This run uses the IHP SG13G2 PDK with a modified .lib file. The gates' delay, capacitance and power values were changed, so the results differ from those of the original IHP SG13G2. The other PDK files (.lef, .gds, wire RC) are unchanged.

**src/rtl/ram_arbiter_pkg.sv**
```systemverilog
`default_nettype none
// ============================================================================
// Module      : ramPckg
// Description : Shared types and constants for the RAM port arbiter.
// Revision    : 1.0  initial release
// ============================================================================
package ramPckg;

  // Read latency of the attached ram for each of its performance modes.
  localparam int cLatLowLatency      = 1;  // "LOW_LATENCY"
  localparam int cLatHighPerformance = 2;  // "HIGH_PERFORMANCE"

  // Default geometry of the ram this arbiter is normally paired with.
  localparam int cDefRamWidth = 32;
  localparam int cDefAddrW    = 10;

  // One RAM access as presented by a requester (default geometry).
  typedef struct packed {
    logic                    we;
    logic [cDefAddrW-1:0]    addr;
    logic [cDefRamWidth-1:0] data;
  } ramReq_t;

  // Arbitration mode: open round-robin, or port held by requester 1.
  typedef enum logic [0:0] {
    ARB  = 1'b0,
    LOCK = 1'b1
  } arbState_t;

endpackage : ramPckg
`default_nettype wire

```
**src/rtl/ram_rsp_pipe.sv**
```systemverilog
`default_nettype none
// ============================================================================
// Module      : ram_rsp_pipe
// Description : Shift register of {valid, id} tags that follows each read
//               through the RAM so its data can be routed to the issuer.
// Revision    : 1.0  initial release
// ============================================================================
module ram_rsp_pipe #(
  parameter int cDepth = 3
) (
  input  logic iClk,
  input  logic iRst,
  input  logic iValid,
  input  logic iId,
  output logic oValid,
  output logic oId
);

  logic [cDepth-1:0] valid_q;
  logic [cDepth-1:0] valid_d;
  logic [cDepth-1:0] id_q;
  logic [cDepth-1:0] id_d;

  // Advance every tag one stage per cycle; new tag enters at stage 0.
  always_comb begin
    valid_d = {valid_q[cDepth-2:0], iValid};
    id_d    = {id_q[cDepth-2:0], iId};
  end

  // Tag registers; reset drops every read in flight.
  always_ff @(posedge iClk) begin
    if (iRst) begin
      valid_q <= '0;
      id_q    <= '0;
    end else begin
      valid_q <= valid_d;
      id_q    <= id_d;
    end
  end

  assign oValid = valid_q[cDepth-1];
  assign oId    = id_q[cDepth-1];

endmodule : ram_rsp_pipe
`default_nettype wire

```
**src/rtl/ram_arbiter.sv**
```systemverilog
`default_nettype none
// ============================================================================
// Module      : ram_arbiter
// Description : Round-robin arbiter for one ram port shared by the load/store
//               unit (requester 0) and the loader/debug port (requester 1),
//               with a requester-1 lock, registered RAM command and
//               read-response routing.
// Revision    : 1.0  initial release
// ============================================================================
module ram_arbiter
  import ramPckg::*;
#(
  parameter int cRamWidth    = 32,
  parameter int cRamDepth    = 1024,
  parameter int cReadLatency = cLatHighPerformance,
  localparam int cAddrW      = $clog2(cRamDepth)
) (
  input  logic                 iClk,
  input  logic                 iRst,
  input  logic                 iReq0,
  input  logic                 iWe0,
  input  logic [cAddrW-1:0]    iAddr0,
  input  logic [cRamWidth-1:0] iData0,
  input  logic                 iReq1,
  input  logic                 iWe1,
  input  logic [cAddrW-1:0]    iAddr1,
  input  logic [cRamWidth-1:0] iData1,
  input  logic                 iLock1,
  output logic                 oGnt0,
  output logic                 oGnt1,
  output logic                 oRValid0,
  output logic                 oRValid1,
  output logic [cRamWidth-1:0] oRData,
  output logic                 oRamEn,
  output logic                 oRamWEn,
  output logic [cAddrW-1:0]    oRamAddr,
  output logic [cRamWidth-1:0] oRamData,
  input  logic [cRamWidth-1:0] iRamData
);

  arbState_t            state_q, state_d;
  logic                 last_gnt_q, last_gnt_d;
  logic                 ram_en_q, ram_en_d;
  logic                 ram_wen_q, ram_wen_d;
  logic [cAddrW-1:0]    ram_addr_q, ram_addr_d;
  logic [cRamWidth-1:0] ram_data_q, ram_data_d;

  logic gnt0;
  logic gnt1;
  logic rsp_valid;
  logic rsp_id;
  logic pipe_valid;
  logic pipe_id;

  // Grant selection, next state, pointer and next RAM command.
  always_comb begin
    gnt0       = 1'b0;
    gnt1       = 1'b0;
    state_d    = state_q;
    last_gnt_d = last_gnt_q;
    ram_en_d   = 1'b0;
    ram_wen_d  = 1'b0;
    ram_addr_d = ram_addr_q;
    ram_data_d = ram_data_q;

    if (!iRst) begin
      // Dropping iLock1 releases the lock in the same cycle.
      if (state_q == LOCK && iLock1) begin
        gnt1 = iReq1;
      end else if (iReq0 && iReq1) begin
        gnt0 = last_gnt_q;
        gnt1 = ~last_gnt_q;
      end else begin
        gnt0 = iReq0;
        gnt1 = iReq1;
      end
    end

    if (!iLock1) begin
      state_d = ARB;
    end else if (gnt1) begin
      state_d = LOCK;
    end

    if (gnt0) begin
      last_gnt_d = 1'b0;
      ram_en_d   = 1'b1;
      ram_wen_d  = iWe0;
      ram_addr_d = iAddr0;
      ram_data_d = iData0;
    end else if (gnt1) begin
      last_gnt_d = 1'b1;
      ram_en_d   = 1'b1;
      ram_wen_d  = iWe1;
      ram_addr_d = iAddr1;
      ram_data_d = iData1;
    end

    // Only reads need their data routed back.
    rsp_valid = (gnt0 && !iWe0) || (gnt1 && !iWe1);
    rsp_id    = gnt1;
  end

  // Arbiter state and registered RAM command.
  always_ff @(posedge iClk) begin
    if (iRst) begin
      state_q    <= ARB;
      last_gnt_q <= 1'b1;
      ram_en_q   <= 1'b0;
      ram_wen_q  <= 1'b0;
      ram_addr_q <= '0;
      ram_data_q <= '0;
    end else begin
      state_q    <= state_d;
      last_gnt_q <= last_gnt_d;
      ram_en_q   <= ram_en_d;
      ram_wen_q  <= ram_wen_d;
      ram_addr_q <= ram_addr_d;
      ram_data_q <= ram_data_d;
    end
  end

  // One stage for the command register plus one per RAM latency cycle.
  ram_rsp_pipe #(
    .cDepth (cReadLatency + 1)
  ) u_rsp_pipe (
    .iClk   (iClk),
    .iRst   (iRst),
    .iValid (rsp_valid),
    .iId    (rsp_id),
    .oValid (pipe_valid),
    .oId    (pipe_id)
  );

  assign oGnt0    = gnt0;
  assign oGnt1    = gnt1;
  assign oRamEn   = ram_en_q;
  assign oRamWEn  = ram_wen_q;
  assign oRamAddr = ram_addr_q;
  assign oRamData = ram_data_q;
  assign oRValid0 = pipe_valid && !pipe_id;
  assign oRValid1 = pipe_valid && pipe_id;
  assign oRData   = iRamData;

endmodule : ram_arbiter
`default_nettype wire

```
**config.mk**
```make
export PLATFORM = ihp-sg13g2
export DESIGN_NAME = ram_arbiter
export DESIGN_NICKNAME = d
export VERILOG_FILES = /design/src/rtl/ram_arbiter_pkg.sv /design/src/rtl/ram_rsp_pipe.sv /design/src/rtl/ram_arbiter.sv
export SDC_FILE = /design/constraint.sdc
export NUM_CORES = 1
export LEC_CHECK = 0
export BUFFER_PORTS_ARGS = -buffer_cell sg13g2_buf_4
export CORE_ASPECT_RATIO = 1.25
export CORE_MARGIN = 30
export CORE_UTILIZATION = 41
export DETAILED_ROUTE_END_ITERATION = 8
export LIB_FILES = /design/modified/sg13g2_stdcell_typ_1p20V_25C.lib
export MAX_ROUTING_LAYER = Metal4
export PLACE_DENSITY = 0.82
export SYNTH_ARGS = -nofsm -noshare
export SYNTH_HDL_FRONTEND = slang
export SYNTH_HIERARCHICAL = 1
export SYNTH_SLANG_ARGS = --single-unit
```
**constraint.sdc**
```tcl
create_clock -name iClk -period 0.9 [get_ports iClk]
set_input_delay 0.09 -clock iClk [delete_from_list [all_inputs] [get_ports iClk]]
set_output_delay 0.09 -clock iClk [all_outputs]
set_load 0.05 [all_outputs]
```
**ihp-sg13g2_excerpts/config.mk**
```make
# Excerpt of ihp-sg13g2/config.mk
# A value set with ?= is a default, which the design's own settings replace.
export DONT_USE_CELLS += \
sg13g2_lgcp_1 \
sg13g2_sighold \
sg13g2_slgcp_1 \
sg13g2_dfrbp_2
export MIN_ROUTING_LAYER    ?= Metal2
export MAX_ROUTING_LAYER    ?= Metal5
```
**ihp-sg13g2_excerpts/tech.lef**
```lef
# Excerpt of ihp-sg13g2/lef/sg13g2_tech.lef
LAYER Metal1
  TYPE ROUTING ;
  DIRECTION HORIZONTAL ;
  PITCH 0.42 ;
  WIDTH 0.16 ;
END Metal1
LAYER Metal2
  TYPE ROUTING ;
  DIRECTION VERTICAL ;
  PITCH 0.48 ;
  WIDTH 0.20 ;
END Metal2
LAYER Metal3
  TYPE ROUTING ;
  DIRECTION HORIZONTAL ;
  PITCH 0.42 ;
  WIDTH 0.20 ;
END Metal3
LAYER Metal4
  TYPE ROUTING ;
  DIRECTION VERTICAL ;
  PITCH 0.48 ;
  WIDTH 0.20 ;
END Metal4
LAYER Metal5
  TYPE ROUTING ;
  DIRECTION HORIZONTAL ;
  PITCH 0.42 ;
  WIDTH 0.20 ;
END Metal5
# Excerpt of ihp-sg13g2/lef/sg13g2_stdcell.lef
SITE CoreSite
  CLASS CORE ;
  SIZE 0.48 BY 3.78 ;
END CoreSite
```
**ihp-sg13g2_excerpts/setRC.tcl**
```tcl
# Excerpt of ihp-sg13g2/setRC.tcl
# Resistance in kohm and capacitance in pF, per um of wire. Final timing uses extracted values instead.
set_layer_rc -layer Metal2 -resistance 2.53519E-03 -capacitance 1.69121E-04
set_layer_rc -layer Metal3 -resistance 1.54329E-03 -capacitance 1.82832E-04
set_layer_rc -layer Metal4 -resistance 6.31424E-04 -capacitance 1.66454E-04
set_layer_rc -layer Metal5 -resistance 6.84051E-04 -capacitance 8.57431E-05
set_wire_rc -signal -resistance 2.07259E-03 -capacitance 1.73072E-04
set_wire_rc -clock -resistance 2.48603E-03 -capacitance 1.44812E-04
```
**ihp-sg13g2_excerpts/modified/cells.lib**
```liberty
/* modified .lib (not the original values) */
/* An excerpt, not the whole library; the values are the modified ones that the flow read. Cells:
   for some kinds of gate, the type with the most total area after synthesis (run 1). Some cells of
   the worst setup path after synthesis (run 1) are included. Some of that path's arcs have their
   delay table, with only the index points near the path's slews and loads. The other tables are
   samples, cut to their first index points. Other cells, attributes and tables are omitted. */
/* /design/modified/sg13g2_stdcell_typ_1p20V_25C.lib (modified) */
library (sg13g2_stdcell_typ_1p20V_25C) {
  delay_model : table_lookup;
  capacitive_load_unit (1,pf);
  leakage_power_unit : "1pW";
  time_unit : "1ns";
  voltage_unit : "1V";
  nom_voltage : 1.2;
  power_lut_template (POWER_7x7ds1) {
    variable_1 : input_transition_time;
    variable_2 : total_output_net_capacitance;
  }
  lu_table_template (TIMING_DELAY_7x7ds1) {
    variable_1 : input_net_transition;
    variable_2 : total_output_net_capacitance;
  }
  power_lut_template (passive_POWER_7x1ds1) {
    variable_1 : input_transition_time;
  }
  cell (sg13g2_a21oi_1) {
    area : 9.072;
    cell_leakage_power : 70.9757;
    pin (Y) {
      direction : "output";
      function : "!((A1*A2)+B1)";
      timing () {
        related_pin : "A1";
        timing_sense : negative_unate;
        timing_type : combinational;
        cell_rise (TIMING_DELAY_7x7ds1) {
          index_1 ("0.0186, 0.0966");
          index_2 ("0.001, 0.0234");
          values ( \
            "0.0318989, 0.121518", \
            "0.0494005, 0.14359" \
          );
        }
      }
      internal_power () {
        related_pin : "B1";
        rise_power (POWER_7x7ds1) {
          index_1 ("0.0186, 0.0966, 0.174");
          index_2 ("0.001, 0.0234");
          values ( \
            "0.00260164, 0.00312072", \
            "0.00253268, 0.00283201", \
            "0.00271133, 0.0027432" \
          );
        }
      }
    }
    pin (A1) {
      direction : "input";
      capacitance : 0.00424963;
    }
    pin (A2) {
      direction : "input";
      capacitance : 0.00429978;
    }
    pin (B1) {
      direction : "input";
      capacitance : 0.00405839;
    }
  }
  cell (sg13g2_and2_1) {
    area : 9.072;
    cell_leakage_power : 88.0704;
    pin (X) {
      direction : "output";
      function : "(A*B)";
      timing () {
        related_pin : "A";
        timing_sense : positive_unate;
        timing_type : combinational;
        cell_rise (TIMING_DELAY_7x7ds1) {
          index_1 ("0.0186, 0.0966");
          index_2 ("0.001, 0.0234, 0.039");
          values ( \
            "0.0729272, 0.14859, 0.196664", \
            "0.108336, 0.18507, 0.233059" \
          );
        }
      }
    }
    pin (A) {
      direction : "input";
      capacitance : 0.00310192;
    }
    pin (B) {
      direction : "input";
      capacitance : 0.00309407;
    }
  }
  cell (sg13g2_buf_16) {
    area : 45.36;
    cell_leakage_power : 886.65;
    pin (X) {
      direction : "output";
      function : "A";
      timing () {
        related_pin : "A";
        timing_sense : positive_unate;
        timing_type : combinational;
        cell_rise (TIMING_DELAY_7x7ds1) {
          index_1 ("0.0186, 0.0966");
          index_2 ("0.001, 0.3744");
          values ( \
            "0.0414175, 0.0961571", \
            "0.0692714, 0.124894" \
          );
        }
      }
    }
    pin (A) {
      direction : "input";
      capacitance : 0.0173909;
    }
  }
  cell (sg13g2_dfrbpq_1) {
    area : 48.9888;
    cell_leakage_power : 321.625;
    pin (Q) {
      direction : "output";
      function : "IQ";
      timing () {
        related_pin : "CLK";
        timing_sense : non_unate;
        timing_type : rising_edge;
        cell_rise (TIMING_DELAY_7x7ds1) {
          index_1 ("0.0186, 0.0966, 0.174");
          index_2 ("0.001, 0.0234");
          values ( \
            "0.165691, 0.234849", \
            "0.205516, 0.275284", \
            "0.232725, 0.302365" \
          );
        }
      }
    }
    pin (CLK) {
      direction : "input";
      capacitance : 0.00326822;
      internal_power () {
        rise_power (passive_POWER_7x1ds1) {
          index_1 ("0.0186, 0.0966");
          values ( \
            "0.0134771, 0.0130058" \
          );
        }
      }
    }
    pin (D) {
      direction : "input";
      capacitance : 0.00167515;
    }
    pin (RESET_B) {
      direction : "input";
      capacitance : 0.00600226;
    }
    ff (IQ,IQN) {
      clear : "RESET_B'";
      clocked_on : "CLK";
      next_state : "D";
    }
  }
  cell (sg13g2_inv_1) {
    area : 5.4432;
    pin (Y) {
      direction : "output";
      function : "!(A)";
      timing () {
        related_pin : "A";
        timing_sense : negative_unate;
        timing_type : combinational;
        cell_rise (TIMING_DELAY_7x7ds1) {
          index_1 ("0.0966, 0.174");
          index_2 ("0.0234, 0.039, 0.0648, 0.108");
          values ( \
            "0.0917129, 0.124086, 0.175645, 0.261683", \
            "0.115942, 0.152091, 0.205886, 0.292216" \
          );
        }
      }
    }
    pin (A) {
      direction : "input";
      capacitance : 0.00266673;
    }
  }
  cell (sg13g2_inv_16) {
    area : 34.4736;
    cell_leakage_power : 1007.55;
    pin (Y) {
      direction : "output";
      function : "!(A)";
    }
    pin (A) {
      direction : "input";
      capacitance : 0.0404928;
    }
  }
  cell (sg13g2_nand2_1) {
    area : 7.2576;
    cell_leakage_power : 79.6207;
    pin (Y) {
      direction : "output";
      function : "!(A*B)";
    }
    pin (A) {
      direction : "input";
      capacitance : 0.00317452;
    }
    pin (B) {
      direction : "input";
      capacitance : 0.00327593;
    }
  }
  cell (sg13g2_nand2_2) {
    area : 10.8864;
    pin (Y) {
      direction : "output";
      function : "!(A*B)";
      timing () {
        related_pin : "A";
        timing_sense : negative_unate;
        timing_type : combinational;
        cell_fall (TIMING_DELAY_7x7ds1) {
          index_1 ("0.0186, 0.0966");
          index_2 ("0.001, 0.0468");
          values ( \
            "0.0313677, 0.14519", \
            "0.0549905, 0.19197" \
          );
        }
      }
    }
    pin (A) {
      direction : "input";
      capacitance : 0.00615078;
    }
    pin (B) {
      direction : "input";
      capacitance : 0.00628444;
    }
  }
  cell (sg13g2_nor2b_1) {
    area : 9.072;
    cell_leakage_power : 96.3909;
    pin (Y) {
      direction : "output";
      function : "!(A+!B_N)";
      timing () {
        related_pin : "B_N";
        timing_sense : positive_unate;
        timing_type : combinational;
        cell_rise (TIMING_DELAY_7x7ds1) {
          index_1 ("0.0966, 0.174, 0.3294");
          index_2 ("0.001, 0.0234");
          values ( \
            "0.105429, 0.236985", \
            "0.126989, 0.258726", \
            "0.15766, 0.290193" \
          );
        }
      }
    }
    pin (A) {
      direction : "input";
      capacitance : 0.0040344;
    }
    pin (B_N) {
      direction : "input";
      capacitance : 0.00312698;
    }
  }
  cell (sg13g2_o21ai_1) {
    area : 9.072;
    cell_leakage_power : 145.636;
    pin (Y) {
      direction : "output";
      function : "!((A1+A2)*B1)";
      timing () {
        related_pin : "A1";
        timing_sense : negative_unate;
        timing_type : combinational;
        cell_rise (TIMING_DELAY_7x7ds1) {
          index_1 ("0.0186, 0.0966");
          index_2 ("0.001, 0.0234, 0.039");
          values ( \
            "0.0755309, 0.252699, 0.374012", \
            "0.107744, 0.289316, 0.410949" \
          );
        }
      }
      internal_power () {
        related_pin : "B1";
        rise_power (POWER_7x7ds1) {
          index_1 ("0.0186, 0.0966, 0.174");
          index_2 ("0.001, 0.0234, 0.039");
          values ( \
            "0.00260647, 0.00339688, 0.00338515", \
            "0.00237043, 0.00303362, 0.0030936", \
            "0.00259863, 0.00281099, 0.00302085" \
          );
        }
      }
    }
    pin (A1) {
      direction : "input";
      capacitance : 0.00377614;
    }
    pin (A2) {
      direction : "input";
      capacitance : 0.00374147;
    }
    pin (B1) {
      direction : "input";
      capacitance : 0.00359479;
    }
  }
  cell (sg13g2_or2_1) {
    area : 9.072;
    cell_leakage_power : 152.81;
    pin (X) {
      direction : "output";
      function : "(A+B)";
      timing () {
        related_pin : "A";
        timing_sense : positive_unate;
        timing_type : combinational;
        cell_rise (TIMING_DELAY_7x7ds1) {
          index_1 ("0.0186, 0.0966, 0.174");
          index_2 ("0.001, 0.0234");
          values ( \
            "0.0597487, 0.129681", \
            "0.0991422, 0.16963", \
            "0.124547, 0.195956" \
          );
        }
      }
    }
    pin (A) {
      direction : "input";
      capacitance : 0.00301187;
    }
    pin (B) {
      direction : "input";
      capacitance : 0.00280249;
    }
  }
  cell (sg13g2_tiehi) {
    area : 7.2576;
    cell_leakage_power : 35.4203;
    pin (L_HI) {
      direction : "output";
      function : "1";
    }
  }
}
```
The following results are with the modified .lib, not the original.
# [Word level (Yosys, flattened, before mapping)]
# Index checks and enable logic that the tools add are counted.
[classes] muxes=16 bitwise_logic=2 n_reduce_logical=12
[op_table] cell="$mux W32" n=2
[op_table] cell="$mux W10" n=2
[op_table] cell="$mux W1" n=12
[op_table] cell="$logic_and A1 B1 Y1" n=6
[op_table] cell="$logic_not A1 Y1" n=3
[op_table] cell="$not A1 Y1" n=2
[op_table] cell="$reduce_bool A2 Y1" n=1
[op_table] cell="$reduce_or A2 Y1" n=1
[op_table] cell="$logic_or A1 B1 Y1" n=1
[totals] ff_bits=52 in_bits=123 out_inout_bits=80 wordCells=38

# [Longest topological paths before layout]
# Gate-level depths: netlist (run 1).
[logic_depth] ltp_word=6 ltp_mapped=7 mapped_depth_nobuf=6

# [By module]
# The synthesis (run 1) kept the hierarchy.
[by_module_without_submodules] mod="ram_arbiter" n_inst=1 cells_per_inst=293 area_per_inst_um2=4964.2 seq_area_each_um2=2253.5
[by_module_without_submodules] mod="ram_rsp_pipe" n_inst=1 cells_per_inst=13 area_per_inst_um2=355.6 seq_area_each_um2=293.9

# [Worst setup path after synthesis (run 1)]
# Ideal clock, no wire load.
[synth_timing] kind="register -> register" from="register state_q" to="register u_rsp_pipe.id_q[0]" setup_ns=0.128 t_arrival_ns=0.776 required_time_ns=0.772 setup_slack_ns=-0.004 path_stages_with_launch=6 n_path_buf=0 synth_period_minus_slack_ns=0.904 path_cell_list="dfrbpq_1 nand2_2 nand3_1 nand3_1 inv_1 nor2b_1"
[synth_via] elab_chain_cells=3
[synth_rtl] element="start: declaration" line="ram_arbiter.sv:41" text="arbState_t state_q, state_d;"
[synth_rtl] element="start signal: assignment" line="ram_arbiter.sv:114" text="state_q <= state_d;"
[synth_rtl] element="$logic_and A1 B1 Y1" line="ram_arbiter.sv:68" text="if (state_q == LOCK && iLock1) begin"
[synth_rtl] element="$mux W1" line="ram_arbiter.sv:68"
[synth_rtl] element="$mux W1" line="ram_arbiter.sv:66" text="if (!iRst) begin"
[synth_rtl] element="net oGnt1" line="ram_arbiter.sv:30" text="output logic oGnt1,"
[synth_rtl] element="end signal: assignment" line="ram_rsp_pipe.sv:37" text="id_q <= id_d;"
[synth_rtl] element="end: declaration" line="ram_rsp_pipe.sv:21" text="logic [cDepth-1:0] id_q;"
# The timed path passes the listed nets, and every way through them passes these cells.
# A chain may end at the register's enable or synchronous reset.

# [Final worst setup path (run 1)]
[layout_timing] from="register state_q" to="register ram_data_q[25], in the netlist oRamData[25]"
[layout_via] elab_chain_cells=4 word_cells_on_any_way=7 classes_between="mux (5); reduce/logical (2)"
[layout_rtl] element="$logic_and A1 B1 Y1 *" line="ram_arbiter.sv:68"
[layout_rtl] element="$mux W1" line="ram_arbiter.sv:68"
[layout_rtl] element="$mux W1" line="ram_arbiter.sv:66"
[layout_rtl] element="$mux W32 or $reduce_bool A2 Y1 (tied branches)"
[layout_rtl] element="end signal: assignment" line="ram_arbiter.sv:119" text="ram_data_q <= ram_data_d;"
[layout_rtl] element="end: declaration" line="ram_arbiter.sv:46" text="logic [cRamWidth-1:0] ram_data_q, ram_data_d;"
# Mark *: on every way between the ends. The rest lies on a longest branch, timed or not.

# [Use of the excerpt's cells after synthesis (run 1)]
[synth_cell_usage] cell="dfrbpq_1" n=52 total_area_um2=2547.4
[synth_cell_usage] cell="a21oi_1" n=55 total_area_um2=499.0
[synth_cell_usage] cell="o21ai_1" n=44 total_area_um2=399.2
[synth_cell_usage] cell="buf_16" n=8 total_area_um2=362.9
[synth_cell_usage] cell="nand2_1" n=44 total_area_um2=319.3
[synth_cell_usage] cell="inv_16" n=3 total_area_um2=103.4
[synth_cell_usage] cell="nor2b_1" n=7 total_area_um2=63.5
[synth_cell_usage] cell="inv_1" n=3 total_area_um2=16.3
[synth_cell_usage] cell="tiehi" n=2 total_area_um2=14.5
[synth_cell_usage] cell="nand2_2" n=1 total_area_um2=10.9
[synth_cell_usage] cell="and2_1" n=1 total_area_um2=9.1
[synth_cell_usage] cell="or2_1" n=1 total_area_um2=9.1
[synth_cell_usage] cell="other types (10)" n=85 total_area_um2=965.3
[synth_cell_usage] cell="all cells" n=306 total_area_um2=5319.8

# [Worst setup path after synthesis (run 1), arc by arc]
# Ideal clock, no wire load.
[synth_launch] kind="register -> register" launch_clk_at_ns=0.0000
[synth_arcs] cell="dfrbpq_1" arc="CLK to Q" edges="rise to rise" input_slew_ns=0.0000 output_load_pF=0.0129 cell_delay_ns=0.1928
[synth_arcs] cell="nand2_2" arc="A to Y" edges="rise to fall" input_slew_ns=0.0666 output_load_pF=0.0064 cell_delay_ns=0.0609
[synth_arcs] cell="nand3_1" arc="C to Y" edges="fall to rise" input_slew_ns=0.0453 output_load_pF=0.0034 cell_delay_ns=0.0556
[synth_arcs] cell="nand3_1" arc="C to Y" edges="rise to fall" input_slew_ns=0.0438 output_load_pF=0.0140 cell_delay_ns=0.1637
[synth_arcs] cell="inv_1" arc="A to Y" edges="fall to rise" input_slew_ns=0.1552 output_load_pF=0.0532 cell_delay_ns=0.1745
[synth_arcs] cell="nor2b_1" arc="B_N to Y" edges="rise to rise" input_slew_ns=0.1668 output_load_pF=0.0017 cell_delay_ns=0.1289
[synth_path_end] t_arrival_ns=0.7765 required_time_ns=0.7722 setup_slack_ns=-0.0042

The following results are with the modified .lib, not the original.
==> flow_metrics.tcl, run 1 <==
set metrics [dict create \
    port_buffers 138 \
    clock_latency_ns 0.17 \
    synth_flop_cell "dfrbpq_1" \
    cts_buffer_depth 2 \
    ioPinCount 203 \
    slew_headroom 0.943 \
    nNetsFinal 640 \
    place_ws_ns -0.0854 \
    maxCapViolCount 0 \
    setup_viol_count_final 2 \
    worst_hold_path_type "input pin to flop" \
    arrival_ns 0.95 \
    skew_ns 0.00252 \
    post_drt_via_cell_ratio 5.20 \
    wl_per_cell_um 29.4 \
    placed_cells 496 \
    ant_nets 0 \
    hold_buffers 0 \
    required_ns 0.94 \
    power_switching_w 0.00136 \
    drv_slew 0 \
    fp.dieH_um 187 \
    cts_tree "built" \
    start_util 0.421 \
    failed_checks "setup timing" \
    yosys_warnings 4 \
    path_class "flop to flop" \
    seq_area_frac_synth 0.479 \
    wl_um 15200 \
    h-tree-depth 3 \
    stdcell_count 519 \
    die_w_um 162 \
    startpoint_type "flop" \
    timing.final.ws_setup_ns -0.00605 \
    p_comb_frac 0.234 \
    cp-end-kind "flop" \
    grt_max_degree 9 \
    synth_cell_type_count 22 \
    fmax_mhz 1100 \
    overflow 0 \
    coreArea_um2 12600 \
    dp_hpwl_um 13000 \
    num-fill-cells 614 \
    row_count 33 \
    power.density_nw_per_um2 853 \
    yosysTopAreaCellShare 0.479 \
    swShare 0.194 \
    grt_pass1_vias 2881 \
    drc 0 \
    routed-via-count 2697 \
    synthTopCellsByArea "dfrbpq_1 48%, a21oi_1 9.4%, a21oi_2 8.2%, o21ai_1 7.5%, buf_16 6.8%" \
    routabilityCongestion 0.721 \
    drt_iter0_drc 115 \
    grt_usage 0.0921 \
    p_int_w 0.00568 \
    synth.avg_cell_area_um2 17.4 \
    insertedDiodeCount 0 \
    dr.pass1.iters 4 \
    ir_drop_mv 13.6 \
    die-area_um2 30300 \
    crit_fanout 8 \
    yosys.area.top_type "dfrbpq_1" \
    rsz0062_at_grt "yes" \
    seq_power_share 0.584 \
    taps 0 \
    status "complete, but fails checks" \
    grt_pass1_wl_um 21900 \
    postSynthCellCount 306 \
    fin_crit_sh 1.01 \
    clock_power_share 0.183 \
    cts.sinks 52 \
    cellLeakagePower_nw 229 \
    drive_gt1_frac 0.451 \
    cts_made_buffers 9 \
    finalHoldViolCount 0 \
    tightest_slew_ns 0.142 \
    post-route-min-period_ns 0.906 \
    area_growth_pct 55.2 \
    cts_root_buffer "buf_4" \
    synth_seq_cells 52 \
    synth.most_common_cell "a21oi_1" \
    antenna_found_initial 0 \
    synth_area_um2 5320 \
    netlist_top_cells_count "55 x a21oi_1, 52 x dfrbpq_1, 44 x nand2_1, 44 x o21ai_1, 32 x buf_1" \
    cts.clk_slew.worst_paths_ns 0.04 \
    drv_fanout 0 \
]
-- repair_timing --
action	in CTS	in global routing
pin swaps	7	18
setup endpoints to repair	47	44
endpoints found under the hold margin	0	0
resized for setup	15	28
setup buffers	6	7
-- stage by stage --
| step | total power [W] | utilization | area, µm² | setup TNS, ns | hold WS, ns |
|---|---|---|---|---|---|
| finish | 0.00704 | 0.654 | 8260 | -0.00893 | 0.0543 |
| global route | 0.00726 | 0.654 | 8260 | -2.35 | 0.0401 |
| CTS | 0.00698 | 0.630 | 7960 | -0.0140 | 0.0435 |
| detailed placement | 0.00564 | 0.603 | 7620 | -1.98 | 0.180 |
| global placement | 0.00561 | 0.603 | 7620 | 0 | 0.180 |
| floorplan | 0.00509 | - | 5680 | 0 | 0.146 |
-- area by class of cell --
class / count / area [µm²] / area share
inverter: 6 / 125 / 0.0152
multi-input combinational: 192 / 1860 / 0.225
timing repair buffer: 204 / 3160 / 0.382
tie: 52 / 377 / 0.0457
sequential: 52 / 2550 / 0.309
clock buffer: 13 / 189 / 0.0229
-- power by group through the flow --
stage	combinational, W	clock, W	sequential [W]
after CTS	0.00154	0.00133	0.00411
after global routing	0.00173	0.00141	0.00412
final	0.00165	0.00129	0.00411
after detailed placement	0.00148	0	0.00415
after global placement	0.00146	0	0.00414
after floorplan	0.000711	0	0.00438
-- worst paths after layout --
| kind | cells after the start | end | startpoint | slack [ns] |
|---|---|---|---|---|
| setup reg to reg | 8 | oRamData[25]$_SDFFE_PP0P_ | state_q$_SDFFE_PP0P_ | -0.006 |
| hold reg to reg | 1 | u_rsp_pipe/id_q[1]$_SDFF_PP0_ | u_rsp_pipe/id_q[0]$_SDFF_PP0_ | 0.28 |
| setup / recovery | 8 | oRamData[25]$_SDFFE_PP0P_ | state_q$_SDFFE_PP0P_ | -0.006 |
| hold / removal | 3 | state_q$_SDFFE_PP0P_ | iLock1 | 0.05 |
-- critical path, stage by stage, from the launching register on --
cell and delay (ns):
dfrbpq_2 0.21, nand3b_1 0.12, nand3_1 0.10, buf_8 0.08, inv_16 0.03, buf_16 0.05
buf_8 0.05, o21ai_1 0.11, a21oi_1 0.04
-- metal layers --
layer	routed length [µm]	track usage	vias up
Metal3	6090	0.0937	63
Metal5	0	-	-
Metal4	299	0.00174	0
Metal2	8850	0.180	1208
Metal1	-	-	1426
-- layout by cell type (no fill, tap or decap), drive strengths merged --
| cell type | netlist | layout |
|---|---|---|
| inv | 6 | 6 |
| nand2b | 2 | 2 |
| nor3 | 1 | 1 |
| nor2 | 1 | 1 |
| nand3b | 1 | 1 |
| nand3 | 3 | 3 |
| nand4 | 1 | 1 |
| dfrbpq | 52 | 52 |
| o21ai | 44 | 44 |
| nor2b | 7 | 7 |
| a21oi | 85 | 85 |
| and2 | 1 | 1 |
| or2 | 1 | 1 |
| nand2 | 45 | 45 |
| buf | 54 | 217 |
| tiehi | 2 | 52 |
-- cell families after synthesis --
group / Yosys count / share of synthesized area
compound gates: 129 / 0.251
simple gates: 63 / 0.0935
buf+inv: 60 / 0.174
flops: 52 / 0.479
other cells: 2 / 0.00273
-- registers in the layout, summed over array words and instances (netlist names) --
name / cells
u_rsp_pipe/valid_q: 3
state_q: 1
oRamData: 32
u_rsp_pipe/id_q: 3
oRamEn: 1
oRamAddr: 10
last_gnt_q: 1
oRamWEn: 1
(Power assumes the default switching activity.)
==> inputs of run 2 (changes only) <==
Settings changed: ABC_AREA set to 1, CORE_MARGIN 30 to 20, CORE_UTILIZATION 41 to 42.
The following results are with the modified .lib, not the original.
==> run 2 against run 1 <==
The flow still finishes with violations (setup timing). Setup slack lost 0.0046 ns. Sequential share of layout area is 2.9 points lower. Non-clock buffer count is 4 higher. Clock-buffer cell count unchanged. Clock power about the same. Core utilization rose by 4.9 points. First-iteration DRC count rose by 38%. Critical endpoint is now oRamData[16]$_SDFFE_PP0P_. Largest power group unchanged.
==> flow_metrics.tcl, run 2 <==
set metrics [dict create \
    cts.sinks 52 \
    rsz0062_at_grt "yes" \
    setup_viol_count_final 9 \
    taps 0 \
    synth.avg_cell_area_um2 11.9 \
    synthTopCellsByArea "dfrbpq_1 44%, a21oi_1 20%, inv_1 13%, nand2_1 11%, buf_1 7.0%" \
    power.density_nw_per_um2 821 \
    tightest_slew_ns 0.169 \
    synth_flop_cell "dfrbpq_1" \
    mostFrequentLayoutCell "buf_4" \
    grt_usage 0.115 \
    dp_hpwl_um 12400 \
    path_class "flop to flop" \
    ir_drop_mv 8.93 \
    ff_latch_area_um2 2550 \
    antenna_found_initial 0 \
    required_ns 0.95 \
    drv_fanout 0 \
    drc 0 \
    arrival_ns 0.96 \
    status "complete, but fails checks" \
    synth_seq_cells 52 \
    detailed_place.area_um2 8450 \
    hold_path_startpoint "iLock1" \
    synth_cell_type_count 18 \
    post_drt_via_cell_ratio 4.73 \
    cp-end-kind "flop" \
    area_growth_pct 59.3 \
    mostFrequentLayoutCells "157 x buf_4, 137 x inv_1, 123 x a21oi_1, 52 x tiehi, 51 x dfrbpq_1" \
    routabilityCongestion 0.734 \
    synth_area_um2 5730 \
    cts_tree "built" \
    dr.pass1.iters 4 \
    fmax_mhz 1100 \
    seq_area_frac_synth 0.445 \
    netlist_top_cells_count "139 x inv_1, 127 x a21oi_1, 87 x nand2_1" \
    yosys_warnings 4 \
    cts_made_buffers 9 \
    postSynthCellCount 483 \
    insertedDiodeCount 0 \
    yosysTopAreaCellShare 0.445 \
    wl_um 15100 \
    ant_nets 0 \
    finalInstanceArea_um2 9120 \
    cellLeakagePower_nw 206 \
    grt_pass1_wl_um 22700 \
    drt_iter0_drc 159 \
    maxCapViolCount 0 \
    grt_pass1_vias 3375 \
    fp.dieH_um 171 \
    rr_endpoint "oRamData[16]$_SDFFE_PP0P_" \
    routed-via-count 3297 \
    clock_latency_ns 0.17 \
    die_w_um 144 \
    startpoint_type "flop" \
    skew_ns 0.00164 \
    start_util 0.441 \
    worst_hold_path_type "input pin to flop" \
    failed_checks "setup timing" \
    overflow 0 \
    wl_per_cell_um 21.7 \
    multi_input_area_um2 2170 \
    cts.clk_slew.worst_paths_ns 0.04 \
    place_ws_ns -0.0123 \
    synth.most_common_cell "inv_1" \
    num-fill-cells 645 \
    slew_headroom 0.933 \
    total_power_w 0.00749 \
    largest_reg_flops 32 \
    fin_crit_sh 1.01 \
    finalHoldViolCount 0 \
    cts_root_buffer "buf_4" \
    cts_buffer_depth 2 \
    die-area_um2 24600 \
    hold_buffers 0 \
    ioPinCount 203 \
    port_buffers 138 \
    reg2reg_from "state_q$_SDFFE_PP0P_" \
    row_count 33 \
    r2r_setup_slack_ns -0.01 \
    timing.final.ws_setup_ns -0.0106 \
    post-route-min-period_ns 0.911 \
    ff2ff_path_depth 8 \
    drive_gt1_frac 0.370 \
    coreArea_um2 13000 \
    h-tree-depth 3 \
    hold_path_end "state_q$_SDFFE_PP0P_" \
    holdPathStages 3 \
    crit_fanout 8 \
    yosys.area.top_type "dfrbpq_1" \
    nNetsFinal 818 \
    drv_slew 0 \
    grt_max_degree 9 \
]
## run 2: cell types whose count changed after synthesis, sizes merged, moves of 3 or more
cell and delta:
nor2 +6, buf +3, nor2b -6, inv +134
o21ai -42, nand2 +44, a21oi +45, nand3 -3
## run 2: layout make-up
class | instances | share of cell area
clock buffers | 13 | 0.0207
tie cells | 52 | 0.0414
inverters | 140 | 0.0845
multi-input cells | 232 | 0.238
repair buffers | 208 | 0.336
flip-flops and latches | 52 | 0.279
## run 2: power by group
part | internal [W] | switching (W)
combinational | 0.00107 | 0.000961
clock | 0.000727 | 0.000554
sequential | 0.00411 | 0.0000659
## run 2: layer usage
layer	vias up	global-route usage	wire (µm)
Metal5	-	-	0
Metal4	0	0.000384	359
Metal3	63	0.124	6330
Metal2	1415	0.218	8430
Metal1	1819	-	-
## run 2: critical path, cell delays in order (launching register included)
cell      delay (ns)
dfrbpq_2        0.21
a21oi_2         0.09
nand2_2         0.12
nand2_2         0.10
buf_2           0.09
buf_8           0.06
nand2_1         0.06
nand2_1         0.05
inv_1           0.02
## run 2: logic make-up after synthesis
kind of cell | Yosys count | share of synthesized area
AOI/OAI and AO/OA | 133 | 0.214
buffers and inverters | 197 | 0.207
DFF | 52 | 0.445
other | 2 | 0.00253
and+or+nand+nor | 99 | 0.131
## run 2: worst max path at each step
stage	endpoint	start	depth (start not counted)	slack [ns]
final	oRamData[16]$_SDFFE_PP0P_	state_q$_SDFFE_PP0P_	8	-0.01
after global routing	oRamData[16]$_SDFFE_PP0P_	state_q$_SDFFE_PP0P_	8	-0.07
after CTS	oRamData[23]$_SDFFE_PP0P_	last_gnt_q$_SDFFE_PP1P_	10	0.006
after detailed placement	oRamData[14]$_SDFFE_PP0P_	state_q$_SDFFE_PP0P_	8	-0.01
after global placement	oRamData[3]$_SDFFE_PP0P_	state_q$_SDFFE_PP0P_	8	0.02
after floorplan	oRamData[16]$_SDFFE_PP0P_	state_q$_SDFFE_PP0P_	7	-0.05
## run 2: through the flow
step                 util  instances  setup TNS, ns  hold slack (ns)
floorplan               -        533          -1.90            0.146
global placement    0.651        672              0            0.180
detailed placement  0.651        672         -0.103            0.180
CTS                 0.668        688              0           0.0481
global route        0.702        697          -1.58           0.0375
finish              0.702        697        -0.0465           0.0603
## run 2: timing repair
action | CTS | global route
gates resized for setup | 3 | 75
pin swaps | 2 | 12
cloned | 0 | 0
setup buffers | 3 | 9
endpoints found under the setup margin | 29 | 43
